==> src/rtl/core_pkg.sv <==
// Shared pipeline types and constants for the 64-bit RISC-V core.
package core_pkg;

  localparam int unsigned XLEN = 64;
  localparam int unsigned ILEN = 32;

  // addi x0,x0,0: the canonical bubble decode sees when the queue is empty
  localparam logic [ILEN-1:0] NOP_INST = 32'h00000013;

  typedef struct packed {
    logic [XLEN-1:0] pc;
    logic [XLEN-1:0] pc4;
    logic [ILEN-1:0] inst;
  } fetch_entry_t;

endpackage

==> src/rtl/if_id_queue.sv <==
// Fetch-to-decode instruction queue: circular buffer of DEPTH {pc, pc4, inst}
// entries with valid/ready on both sides and a synchronous redirect flush.
module if_id_queue
  import core_pkg::*;
#(
  parameter int unsigned DEPTH = 4
) (
  input  logic                       clk,
  input  logic                       reset,
  input  logic                       flush,
  input  logic                       in_valid,
  output logic                       in_ready,
  input  logic [XLEN-1:0]            in_pc,
  input  logic [XLEN-1:0]            in_pc4,
  input  logic [ILEN-1:0]            in_inst,
  output logic                       out_valid,
  input  logic                       out_ready,
  output logic [XLEN-1:0]            out_pc,
  output logic [XLEN-1:0]            out_pc4,
  output logic [ILEN-1:0]            out_inst,
  output logic [$clog2(DEPTH):0]     count
);

  localparam int unsigned PtrW = $clog2(DEPTH);
  localparam int unsigned CntW = PtrW + 1;

  fetch_entry_t    r_mem [DEPTH];
  logic [PtrW-1:0] r_wr_ptr;
  logic [PtrW-1:0] r_rd_ptr;
  logic [CntW-1:0] r_count;

  logic         w_full;
  logic         w_empty;
  logic         w_push;
  logic         w_pop;
  fetch_entry_t w_in_entry;
  fetch_entry_t w_head;

  assign w_full  = (r_count == CntW'(DEPTH));
  assign w_empty = (r_count == '0);

  // No full-bypass: a pop while full does not open in_ready until next cycle.
  assign in_ready  = !w_full && !flush;
  assign out_valid = !w_empty;

  assign w_push = in_valid && in_ready;
  // Flush ignores out_ready; the pointers are reset instead of advanced.
  assign w_pop  = out_valid && out_ready && !flush;

  assign w_in_entry = '{pc: in_pc, pc4: in_pc4, inst: in_inst};

  // Storage is data only and needs no reset; valid-ness comes from r_count.
  always_ff @(posedge clk) begin
    if (w_push) begin
      r_mem[r_wr_ptr] <= w_in_entry;
    end
  end

  // Pointer and occupancy update; flush dominates push and pop.
  always_ff @(posedge clk or posedge reset) begin
    if (reset) begin
      r_wr_ptr <= '0;
      r_rd_ptr <= '0;
      r_count  <= '0;
    end else if (flush) begin
      r_wr_ptr <= '0;
      r_rd_ptr <= '0;
      r_count  <= '0;
    end else begin
      if (w_push) begin
        r_wr_ptr <= r_wr_ptr + PtrW'(1);
      end
      if (w_pop) begin
        r_rd_ptr <= r_rd_ptr + PtrW'(1);
      end
      unique case ({w_push, w_pop})
        2'b10:   r_count <= r_count + CntW'(1);
        2'b01:   r_count <= r_count - CntW'(1);
        default: r_count <= r_count;
      endcase
    end
  end

  // Head presentation: oldest entry, or a NOP bubble with zeroed PCs when empty.
  always_comb begin
    w_head = r_mem[r_rd_ptr];
    if (w_empty) begin
      w_head = '{pc: '0, pc4: '0, inst: NOP_INST};
    end
  end

  assign out_pc   = w_head.pc;
  assign out_pc4  = w_head.pc4;
  assign out_inst = w_head.inst;
  assign count    = r_count;

endmodule

==> config.mk <==
export PLATFORM = ihp-sg13g2
export DESIGN_NAME = if_id_queue
export DESIGN_NICKNAME = d
export VERILOG_FILES = /design/src/rtl/core_pkg.sv /design/src/rtl/if_id_queue.sv
export SDC_FILE = /design/constraint.sdc
export NUM_CORES = 1
export LEC_CHECK = 0
export BUFFER_PORTS_ARGS = -buffer_cell sg13g2_buf_2
export CAP_MARGIN = 20
export CORE_UTILIZATION = 48
export CTS_BUF_LIST = sg13g2_buf_8
export CTS_CLUSTER_SIZE = 6
export DETAILED_ROUTE_END_ITERATION = 10
export PLACE_DENSITY = 0.69
export SLEW_MARGIN = 30
export SYNTH_ARGS = -nofsm -noshare
export SYNTH_HDL_FRONTEND = slang
export SYNTH_SLANG_ARGS = --single-unit
==> constraint.sdc <==
create_clock -name clk -period 1.5 [get_ports clk]
set_clock_uncertainty 0.05 [all_clocks]
set_input_delay 0.15 -clock clk [delete_from_list [all_inputs] [get_ports clk]]
set_output_delay 0.15 -clock clk [all_outputs]
set_load 0.05 [all_outputs]
==> run_results.csv, run 1 <==
group,metric,value,unit
outcome,status,"finished with violations",
outcome,violations,"max-fanout violations, negative setup slack",
yosys,syn_area_per_cell,30.13,sq um
yosys,yosysSeqAreaShare,58.77,%
clock_network,clock_latency,0.40,ns
placed_design,placed_cells,2862,
timing,drv_fanout,1,
final_layout,drive_gt1_share,23.23,%
power,ir_drop,7996,uV
global_routing,grt_pass1_wl,152300,um
power,combPwrFrac,17.2,%
hold_path,hold_class,"input pin to flip-flop",
floorplanning,die_h,370.2,um
yosys,yosys-top-cells-area,"dfrbpq_1 59%, mux2_1 22%, mux4_1 11%",
detailed_routing,wire_per_inst,32.04,um
timing,relSlewSlack,91.16,%
timing,setup_viol,152,
final_layout,final_nets,3377,
global_routing,top_usage_layer,"Metal2",
floorplanning,die-area,137100,sq um
yosys,yosysWarnings,1,
job,cap_viol_max_count,0,
critical_path,worst_setup_path_start_kind,"flip-flop",
clock_network,htreeDepth,4,
power,p_per_area,695.3,nW/um^2
critical_path,cp-end-kind,"output pin",
floorplanning,initial_core_util,48.46,%
final_layout,final_area,73460,sq um
critical_path,cp.required,1.30,ns
global_routing,grtUsagemetal3,15.39,%
final_layout,mostFrequentLayoutCell,"dfrbpq_1",
detailed_routing,drt_iter0_drc,690,
floorplanning,rows,88,
final_layout,layout_common_cells,"642 x dfrbpq_1, 641 x mux2_1, 640 x tiehi",
final_layout,fillers,4605,
final_layout,area_growth,36.21,%
timing,hold_violations,0,
yosys,synthesis.area,53930,sq um
global_routing,grt_max_degree,17,
clock_network,cts_tree,"done",
timing,setup_ws,-0.1067,ns
global_routing,grt_use_metal2,23.04,%
detailed_routing,drtPass1Iterations,5,
power,seq_power_share,61.6,%
critical_path,critical_path_class,"flip-flop to output pin",
clock_network,clkSinkCount,647,
global_routing,grt_usage,9.442,%
critical_path,cp_max_fo,7,
floorplanning,ioPinCount,330,
clock_network,cts_made_buffers,125,
floorplanning,die_w,370.2,um
global_routing,metal4_usage,0.01533,%
power,power_switching,9428,uW
timing,rsz0062_at_grt,"true",
detailed_routing,vias,17900,
timing,fin_crit_sh,107.1,%
critical_path,ff2ff_path_depth,10,
final_layout,final_util,66.01,%
global_routing,grt_pass1_vias,20150,
global_routing,antenna_found_initial,0,
detailed_routing,drcViolationCount,0,
placed_design,dp_hpwl,74210,um
placed_design,place_congestion,0.5398,
clock_network,clockBufferDepth,3,
clock_network,path_clk_slew,0.03,ns
critical_path,arrival,1.41,ns
yosys,synth_top_area_share,58.77,%
power,p_clk_share,21.2,%
power,p_int,41650,uW
timing,finalSetupTns,-6.275,ns
detailed_routing,ant_nets,0,
final_layout,diodes,0,
yosys,netlist_instances,1790,
placed_design,io_buffers,329,
yosys,synth_cell_types,28,
power,p_leak,3.127,uW
final_layout,final_cells,3215,
floorplanning,core_area,111300,sq um
timing,max_freq,0.6224,GHz
yosys,yosysTopAreaCell,"dfrbpq_1",
clock_network,root_buffer,"buf_8",
timing,slew_violations,0,
yosys,ys_ff_latch,647,
global_routing,overflow,0,
timing,holdWs,0.06146,ns
hold_path,hold_depth,4,
placed_design,placed_area,61960,sq um
timing,period_needed,1.607,ns
timing,worstMarginPinSlew,0.2218,ns
floorplanning,nWellTaps,0,
detailed_routing,wirelength,103000,um
detailed_routing,routed_via_density,5.569,
power,p_sw_share,18.46,%
## cells by family (layout without fill, tap and decap cells)
| family | count (synthesis) | count (layout) | synth area share, % |
|---|---|---|---|
| buffers and inverters | 142 | 928 | 4.898 |
| AOI/OAI and AO/OA | 8 | 8 | 0.1547 |
| DFF | 647 | 647 | 58.77 |
| xor gates and xnor gates | 3 | 3 | 0.08074 |
| muxes | 801 | 801 | 32.87 |
| and+or+nand+nor | 188 | 188 | 3.219 |
| other | 1 | 640 | 0.01346 |
## final timing paths
| path | startpoint | end | slack, ns |
|---|---|---|---|
| hold / removal | in_valid | count[0] | 0.06 |
| setup / recovery | r_rd_ptr[0] | out_pc[59] | -0.11 |
| hold reg to reg | r_mem[1][12] | r_mem[1][12] | 0.26 |
| min in group asynchronous | reset | r_rd_ptr[1] | 0.11 |
| setup reg to reg | count[0] | r_mem[0][63] | 0.02 |
| max in group asynchronous | reset | r_wr_ptr[1] | 1.26 |
## synth_stat cells
cell type	count
a221oi_1	2
a21oi_1	3
or4_1	1
buf_8	57
nor4_2	1
o21ai_1	3
buf_4	2
buf_16	16
and3_1	1
nand2_1	3
nor3_2	2
xor2_1	2
nand2b_1	2
nor4_1	1
xnor2_1	1
nor2_1	7
mux4_1	160
mux2_1	641
and2_1	158
dfrbpq_1	647
or2_1	3
nand3_1	2
or3_1	3
buf_1	24
tiehi	1
inv_1	6
buf_2	37
nor2b_1	4
## worst max-delay path, stage by stage, from the launching register on
cell and delay, ns:
dfrbpq_2 0.23, buf_16 0.11, buf_16 0.09, buf_8 0.07, mux4_1 0.28, and2_1 0.12, buf_8 0.09
## power by group through the flow
stage	Clock [uW]	Combinational, uW	Sequential (uW)
finish	10800	8780	31500
global route	11600	9340	31800
CTS	11000	8280	31500
detailed placement	0	7140	31700
global placement	0	7020	31500
floorplan	0	5600	31000
## area by class of cell
class	instances	area [sq um]	area share [%]
Clock buffer	129	3043	4.142
Multi-Input combinational cell	1000	19670	26.78
Timing Repair Buffer	792	14360	19.55
Inverter	6	36.29	0.04940
Tie cell	640	4645	6.323
Sequential cell	647	31700	43.16
Clock inverter	1	5.443	0.007409
## metrics by stage
stage / setup WS [ns] / total power, uW
final: -0.1067 / 51080
after global routing: -0.2361 / 52790
after CTS: -0.1580 / 50720
after detailed placement: -0.1986 / 38830
after global placement: 0.04748 / 38500
after floorplan: 0.05651 / 36590
## sequential cells by signal, summed over array words and instances (netlist names)
| register | cells |
|---|---|
| count | 3 |
| r_mem | 640 |
| r_rd_ptr | 2 |
| r_wr_ptr | 2 |
## timing repair
action                     in CTS  in global routing
pin swaps                      59                 41
setup buffers                  17                 50
setup endpoints to repair     250                623
hold buffers                  161                  0
hold endpoints to repair      642                  0
gates resized for setup       391                257
## metal layers
layer	vias to the layer above	wire length (um)
Metal5	-	7
Metal4	3	765
Metal3	122	44700
Metal2	8269	57530
Metal1	9509	-
Note: power is estimated with default switching activity, not from simulation.
==> run 2: changes to the inputs <==
--- a/config.mk
+++ b/config.mk
@@ -7,6 +7,7 @@
 export LEC_CHECK = 0
 export BUFFER_PORTS_ARGS = -buffer_cell sg13g2_buf_2
 export CAP_MARGIN = 20
+export CORE_ASPECT_RATIO = 1.1
 export CORE_UTILIZATION = 48
 export CTS_BUF_LIST = sg13g2_buf_8
 export CTS_CLUSTER_SIZE = 6
==> constraint.sdc (replaced) <==
create_clock -name clk -period 1.5 [get_ports clk]
set_clock_uncertainty 0.05 [all_clocks]
set_input_delay 0.075 -clock clk [delete_from_list [all_inputs] [get_ports clk]]
set_output_delay 0.075 -clock clk [all_outputs]
set_load 0.05 [all_outputs]
==> run 2 against run 1 <==
  * The run still ends with max-fanout violations, negative setup slack unresolved
  * Sequential power barely moved
  * Clock power about the same
  * Utilization increased by 0.76 points
  * Critical path depth did not move
  * First-iteration DRC count is 2.8% higher
  * Critical path type unchanged
  * Largest cell class unchanged
  * Highest routed layer is now Metal4
==> run_results.csv, run 2 (same netlist as run 1, synthesis figures left out) <==
group,metric,value,unit
placed_design,placed_area,61850,sq um
critical_path,worst_setup_path_start_kind,"flip-flop",
hold_path,min_from,"out_ready",
global_routing,overflow,0,
floorplanning,die_h,386.6,um
floorplanning,core_area,111000,sq um
detailed_routing,routed_via_density,5.518,
placed_design,io_buffers,329,
critical_path,critPathMostFrequentCell,"buf_16",
detailed_routing,drt_iter0_drc,709,
global_routing,grt_pass1_wl,153300,um
final_layout,final_area,74130,sq um
critical_path,ff2ff_path_depth,9,
critical_path,cp.required,1.37,ns
clock_network,clockBufferDepth,3,
timing,period_needed,1.554,ns
timing,setup_ws,-0.05442,ns
timing,max_freq,0.6433,GHz
placed_design,place_congestion,0.5497,
timing,fin_crit_sh,103.6,%
floorplanning,ioPinCount,330,
final_layout,area_growth,37.44,%
power,p_per_area,688.6,nW/um^2
clock_network,cts_made_buffers,125,
detailed_routing,wirelength,103200,um
timing,drv_fanout,1,
outcome,status,"finished with violations",
critical_path,regToRegSetupSlack,-0.03,ns
global_routing,grt_pass1_vias,20200,
outcome,violations,"max-fanout violations, negative setup slack",
placed_design,dp_hpwl,74670,um
global_routing,grt_usage,9.576,%
critical_path,cp-end-kind,"output pin",
floorplanning,die_w,354.6,um
critical_path,critPathBufInv,4,
timing,slew_violations,0,
clock_network,path_clk_slew,0.03,ns
detailed_routing,drcViolationCount,0,
hold_path,hold_class,"input pin to flip-flop",
hold_path,hold_depth,4,
critical_path,r2r-start,"count[0]",
final_layout,largest-register,"r_mem",
power,finalPower,51040,uW
critical_path,crit_slowest_cell,"mux4_1",
clock_network,root_buffer,"buf_8",
clock_network,clkSinkCount,647,
floorplanning,initial_core_util,48.59,%
clock_network,cts_tree,"done",
critical_path,arrival,1.43,ns
timing,setup_viol,84,
timing,relSlewSlack,89.30,%
final_layout,final_util,66.78,%
floorplanning,nWellTaps,0,
critical_path,cp_max_fo,8,
final_layout,mostFrequentLayoutCell,"dfrbpq_1",
detailed_routing,ant_nets,0,
detailed_routing,drtPass1Iterations,6,
floorplanning,die-area,137100,sq um
timing,rsz0062_at_grt,"true",
global_routing,antenna_found_initial,0,
final_layout,drive_gt1_share,22.83,%
critical_path,critical_path_class,"flip-flop to output pin",
global_routing,grt_max_degree,17,
timing,worstMarginPinSlew,0.2683,ns
final_layout,diodes,0,
critical_path,critPathLaunch,"r_rd_ptr[0]",
job,cap_viol_max_count,0,
critical_path,r2r_end,"r_mem[0][81]",
timing,holdWs,0.08048,ns
hold_path,worstHoldEndpoint,"count[1]",
final_layout,layout_common_cells,"643 x dfrbpq_1, 641 x mux2_1, 640 x tiehi",
timing,hold_violations,0,
power,ir_drop,9624,uV
detailed_routing,wire_per_inst,31.89,um
floorplanning,rows,92,
final_layout,largest_reg_flops,640,
final_layout,final_nets,3399,
detailed_routing,vias,17860,
clock_network,clock_latency,0.38,ns
clock_network,htreeDepth,4,
power,p_leak,3.073,uW
critical_path,crit_chain,"buf_16, buf_16, buf_16, mux4_1, and2_1, buf_8",
critical_path,cpLargestDelayFamily,"buffers and inverters",
critical_path,max_stage_delay,0.28,ns
run 2: changes by cell type in the layout (fill, tap and decap cells not counted), sizes merged:
cell,delta
dlygate4sd3,+2
buf,+20
run 2: per-stage QoR:
step | TNS, ns | worst slack [ns] | cells
3_3_place_gp | 0 | 0.05739 | 2859
5_1_grt | -34.27 | -0.1693 | 3237
2_1_floorplan | 0 | 0.05651 | 2429
3_5_place_dp | 0 | 0.002879 | 2859
6_report | -0.9816 | -0.05442 | 3237
4_1_cts | -8.300 | -0.08845 | 3167
run 2: area by class of cell:
cell class	instances	area [sq um]
inverters	6	32.66
tie cells	640	4645
fillers	4628	36880
flip-flops and latches	647	31700
clock buffers	129	3043
clock inverters	1	5.443
repair buffers	814	15030
multi-input cells	1000	19660
run 2: routing by layer:
layer	wire [um]	vias to the layer above	track usage [%]	part of all wire (%)
Metal2	54820	8196	22.34	53
Metal3	47690	115	16.47	46
Metal4	703	0	0	0.68
Metal1	-	9550	-	-
Metal5	0	-	0	0
run 2: worst register-to-register path: stages, from the launching register on:
cell and delay [ns]:
dfrbpq_2 0.19, buf_1 0.07, nand2b_1 0.09, o21ai_1 0.24, or4_1 0.20, buf_8 0.12
buf_1 0.10, buf_8 0.10, buf_8 0.08, mux2_1 0.16
run 2: worst max-delay path by stage:
stage,to,slack [ns],cells after the start
6_report,out_pc4[20],-0.05,6
5_1_grt,out_pc4[20],-0.17,6
4_1_cts,out_pc[60],-0.09,9
3_5_place_dp,r_mem[0][77],0.003,7
3_3_place_gp,r_mem[1][39],0.06,7
2_1_floorplan,r_mem[2][100],0.06,8
run 2: power by group:
group | internal [uW] | switching [uW]
sequential | 29800 | 1710
combinational | 5460 | 3200
clock | 6290 | 4570
run 2: timing repair:
item                                    CTS  global route
resized for setup                       349           323
endpoints found under the hold margin   654             0
pin swaps                                38            40
setup buffers                            15            75
hold buffers                            163             0
endpoints found under the setup margin  163           626
==> run 3: changes to the inputs <==
--- a/config.mk
+++ b/config.mk
@@ -8,11 +8,11 @@
 export BUFFER_PORTS_ARGS = -buffer_cell sg13g2_buf_2
 export CAP_MARGIN = 20
 export CORE_ASPECT_RATIO = 1.1
-export CORE_UTILIZATION = 48
+export CORE_UTILIZATION = 25
 export CTS_BUF_LIST = sg13g2_buf_8
 export CTS_CLUSTER_SIZE = 6
 export DETAILED_ROUTE_END_ITERATION = 10
-export PLACE_DENSITY = 0.69
+export MAX_ROUTING_LAYER = Metal4
 export SLEW_MARGIN = 30
 export SYNTH_ARGS = -nofsm -noshare
 export SYNTH_HDL_FRONTEND = slang
==> run 3 against run 2 <==
  * The flow still finishes with violations (max-fanout violations, negative setup slack)
  * Clock-buffer cell count increased by 1
  * Global-route usage is 2.0 points lower
  * Critical path depth is the same
  * Combinational power increased by 0.7%
  * Sequential power about the same
  * Register-to-register slack is essentially flat
  * First-iteration DRC count shrank 22%
  * Largest cell class unchanged
==> run_results.csv, run 3 (same netlist as run 1, synthesis figures left out) <==
group,metric,value,unit
final_layout,area_growth,37.16,%
critical_path,cp_max_fo,8,
detailed_routing,drcViolationCount,0,
floorplanning,core_area,214100,sq um
timing,slew_violations,0,
timing,max_freq,0.6260,GHz
final_layout,drive_gt1_share,23.07,%
clock_network,cts_tree,"done",
clock_network,htreeDepth,4,
final_layout,layout_common_cells,"643 x dfrbpq_1, 641 x mux2_1, 640 x tiehi",
final_layout,largest-register,"r_mem",
timing,finalSetupTns,-3.344,ns
final_layout,mostFrequentLayoutCell,"dfrbpq_1",
detailed_routing,vias,17520,
detailed_routing,wirelength,108100,um
detailed_routing,drtPass1Iterations,4,
power,combPwrFrac,17.0,%
critical_path,critPathBufInv,4,
global_routing,overflow,0,
floorplanning,ioPinCount,330,
critical_path,cp-end-kind,"output pin",
critical_path,worst_setup_path_start_kind,"flip-flop",
detailed_routing,drt_iter0_drc,553,
critical_path,crit_chain,"buf_16, buf_8, buf_8, mux4_1, and2_1, buf_4",
floorplanning,die_h,522.1,um
placed_design,io_buffers,329,
global_routing,grt_usage,7.580,%
critical_path,r2r-start,"count[0]",
global_routing,grt_pass1_wl,157300,um
critical_path,critPathMostFrequentCell,"buf_8",
clock_network,clockBufferDepth,3,
global_routing,grt_pass1_vias,20100,
global_routing,grt_max_degree,17,
final_layout,final_util,34.55,%
critical_path,critical_path_class,"flip-flop to output pin",
timing,rsz0062_at_grt,"true",
power,seq_power_share,61.3,%
clock_network,cts_made_buffers,127,
placed_design,dp_hpwl,78290,um
power,p_per_area,693.6,nW/um^2
timing,drv_fanout,1,
job,cap_viol_max_count,0,
power,power_switching,9615,uW
outcome,status,"finished with violations",
hold_path,hold_class,"input pin to flip-flop",
power,p_int,41690,uW
timing,fin_crit_sh,106.5,%
critical_path,max_stage_delay,0.26,ns
critical_path,crit_slowest_cell,"mux4_1",
timing,worstMarginPinSlew,0.2203,ns
detailed_routing,routed_via_density,5.418,
timing,relSlewSlack,91.21,%
critical_path,critPathLaunch,"r_rd_ptr[0]",
detailed_routing,wire_per_inst,33.44,um
global_routing,antenna_found_initial,0,
placed_design,placed_area,62320,sq um
power,p_sw_share,18.74,%
floorplanning,rows,128,
clock_network,clkSinkCount,647,
clock_network,root_buffer,"buf_8",
final_layout,final_nets,3392,
final_layout,final_area,73980,sq um
timing,setup_ws,-0.09739,ns
placed_design,place_congestion,0.6397,
power,p_leak,9.472,uW
timing,setup_viol,106,
critical_path,cp.required,1.37,ns
timing,period_needed,1.597,ns
critical_path,cpLargestDelayFamily,"buffers and inverters",
detailed_routing,ant_nets,0,
outcome,violations,"max-fanout violations, negative setup slack",
timing,holdWs,0.1836,ns
final_layout,largest_reg_flops,640,
final_layout,diodes,0,
clock_network,clock_latency,0.42,ns
clock_network,path_clk_slew,0.03,ns
power,ir_drop,7668,uV
placed_design,post-place-ws,-0.2558,ns
final_layout,fillers,12900,
timing,hold_violations,0,
critical_path,arrival,1.47,ns
floorplanning,nWellTaps,0,
floorplanning,initial_core_util,25.19,%
power,p_clk_share,21.7,%
floorplanning,die_w,477.9,um
hold_path,min_from,"in_pc[46]",
floorplanning,die-area,249500,sq um
run 3: cell count changes in the layout (fill, tap and decap cells not counted), moves of 2 or more:
cell,change
buf_8,-11
buf_2,-2
and2_2,-3
buf_4,+24
and2_1,+3
inv_1,+2
buf_16,-3
inv_2,+2
buf_1,-17
run 3: layout make-up:
| class | instances | area, sq um | area share, % |
|---|---|---|---|
| sequential | 647 | 31700 | 42.85 |
| multi-input combinational | 1000 | 19650 | 26.56 |
| tie | 640 | 4645 | 6.279 |
| inverter | 6 | 34.47 | 0.04660 |
| clock buffer | 130 | 3066 | 4.145 |
| timing repair buffer | 805 | 14840 | 20.06 |
| clock inverter | 6 | 39.92 | 0.05396 |
run 3: worst min-delay path, delay by kind of cell:
| family | cells | cell delay, ns |
|---|---|---|
| buffers and inverters | 2 | 0.43 |
| muxes | 1 | 0.09 |
run 3: metrics by stage:
step                      cells  total power (uW)
after floorplan            2429             36590
after global placement     2852             38730
after detailed placement   2853             38900
after CTS                  3169             51070
after global routing       3234             53170
final                      3234             51310
run 3: per-layer routing:
| metal | routed length, um | track usage [%] | part of all wire, % | up-vias |
|---|---|---|---|---|
| Metal3 | 51780 | 9.869 | 48 | 72 |
| Metal4 | 447 | 0 | 0.41 | 0 |
| Metal1 | - | - | - | 9544 |
| Metal5 | 0 | - | 0 | - |
| Metal2 | 55910 | 12.31 | 52 | 7907 |
run 3: worst paths after layout:
path	end	slack, ns	cells after the start
max	out_pc4[51]	-0.1	6
min	r_mem[3][142]	0.18	3
max reg2reg	r_mem[2][145]	-0.03	11
min reg2reg	r_mem[1][84]	0.26	1
max in group asynchronous	r_rd_ptr[0]	0.95	3
min in group asynchronous	count[0]	0.41	3
run 3: timing repair:
item                       4_1_cts  5_1_grt
hold endpoints to repair       653        0
hold buffers                   164        0
resized for setup              350      248
pin swaps                       24       11
setup buffers                   16       69
setup endpoints to repair      277      310
run 3: power by group through the flow:
| stage | sequential, uW | combinational [uW] | clock (uW) |
|---|---|---|---|
| final | 31500 | 8730 | 11100 |
| after global routing | 31800 | 9320 | 12000 |
| after CTS | 31500 | 8270 | 11300 |
| after detailed placement | 31700 | 7210 | 0 |
| after global placement | 31600 | 7130 | 0 |
| after floorplan | 31000 | 5600 | 0 |
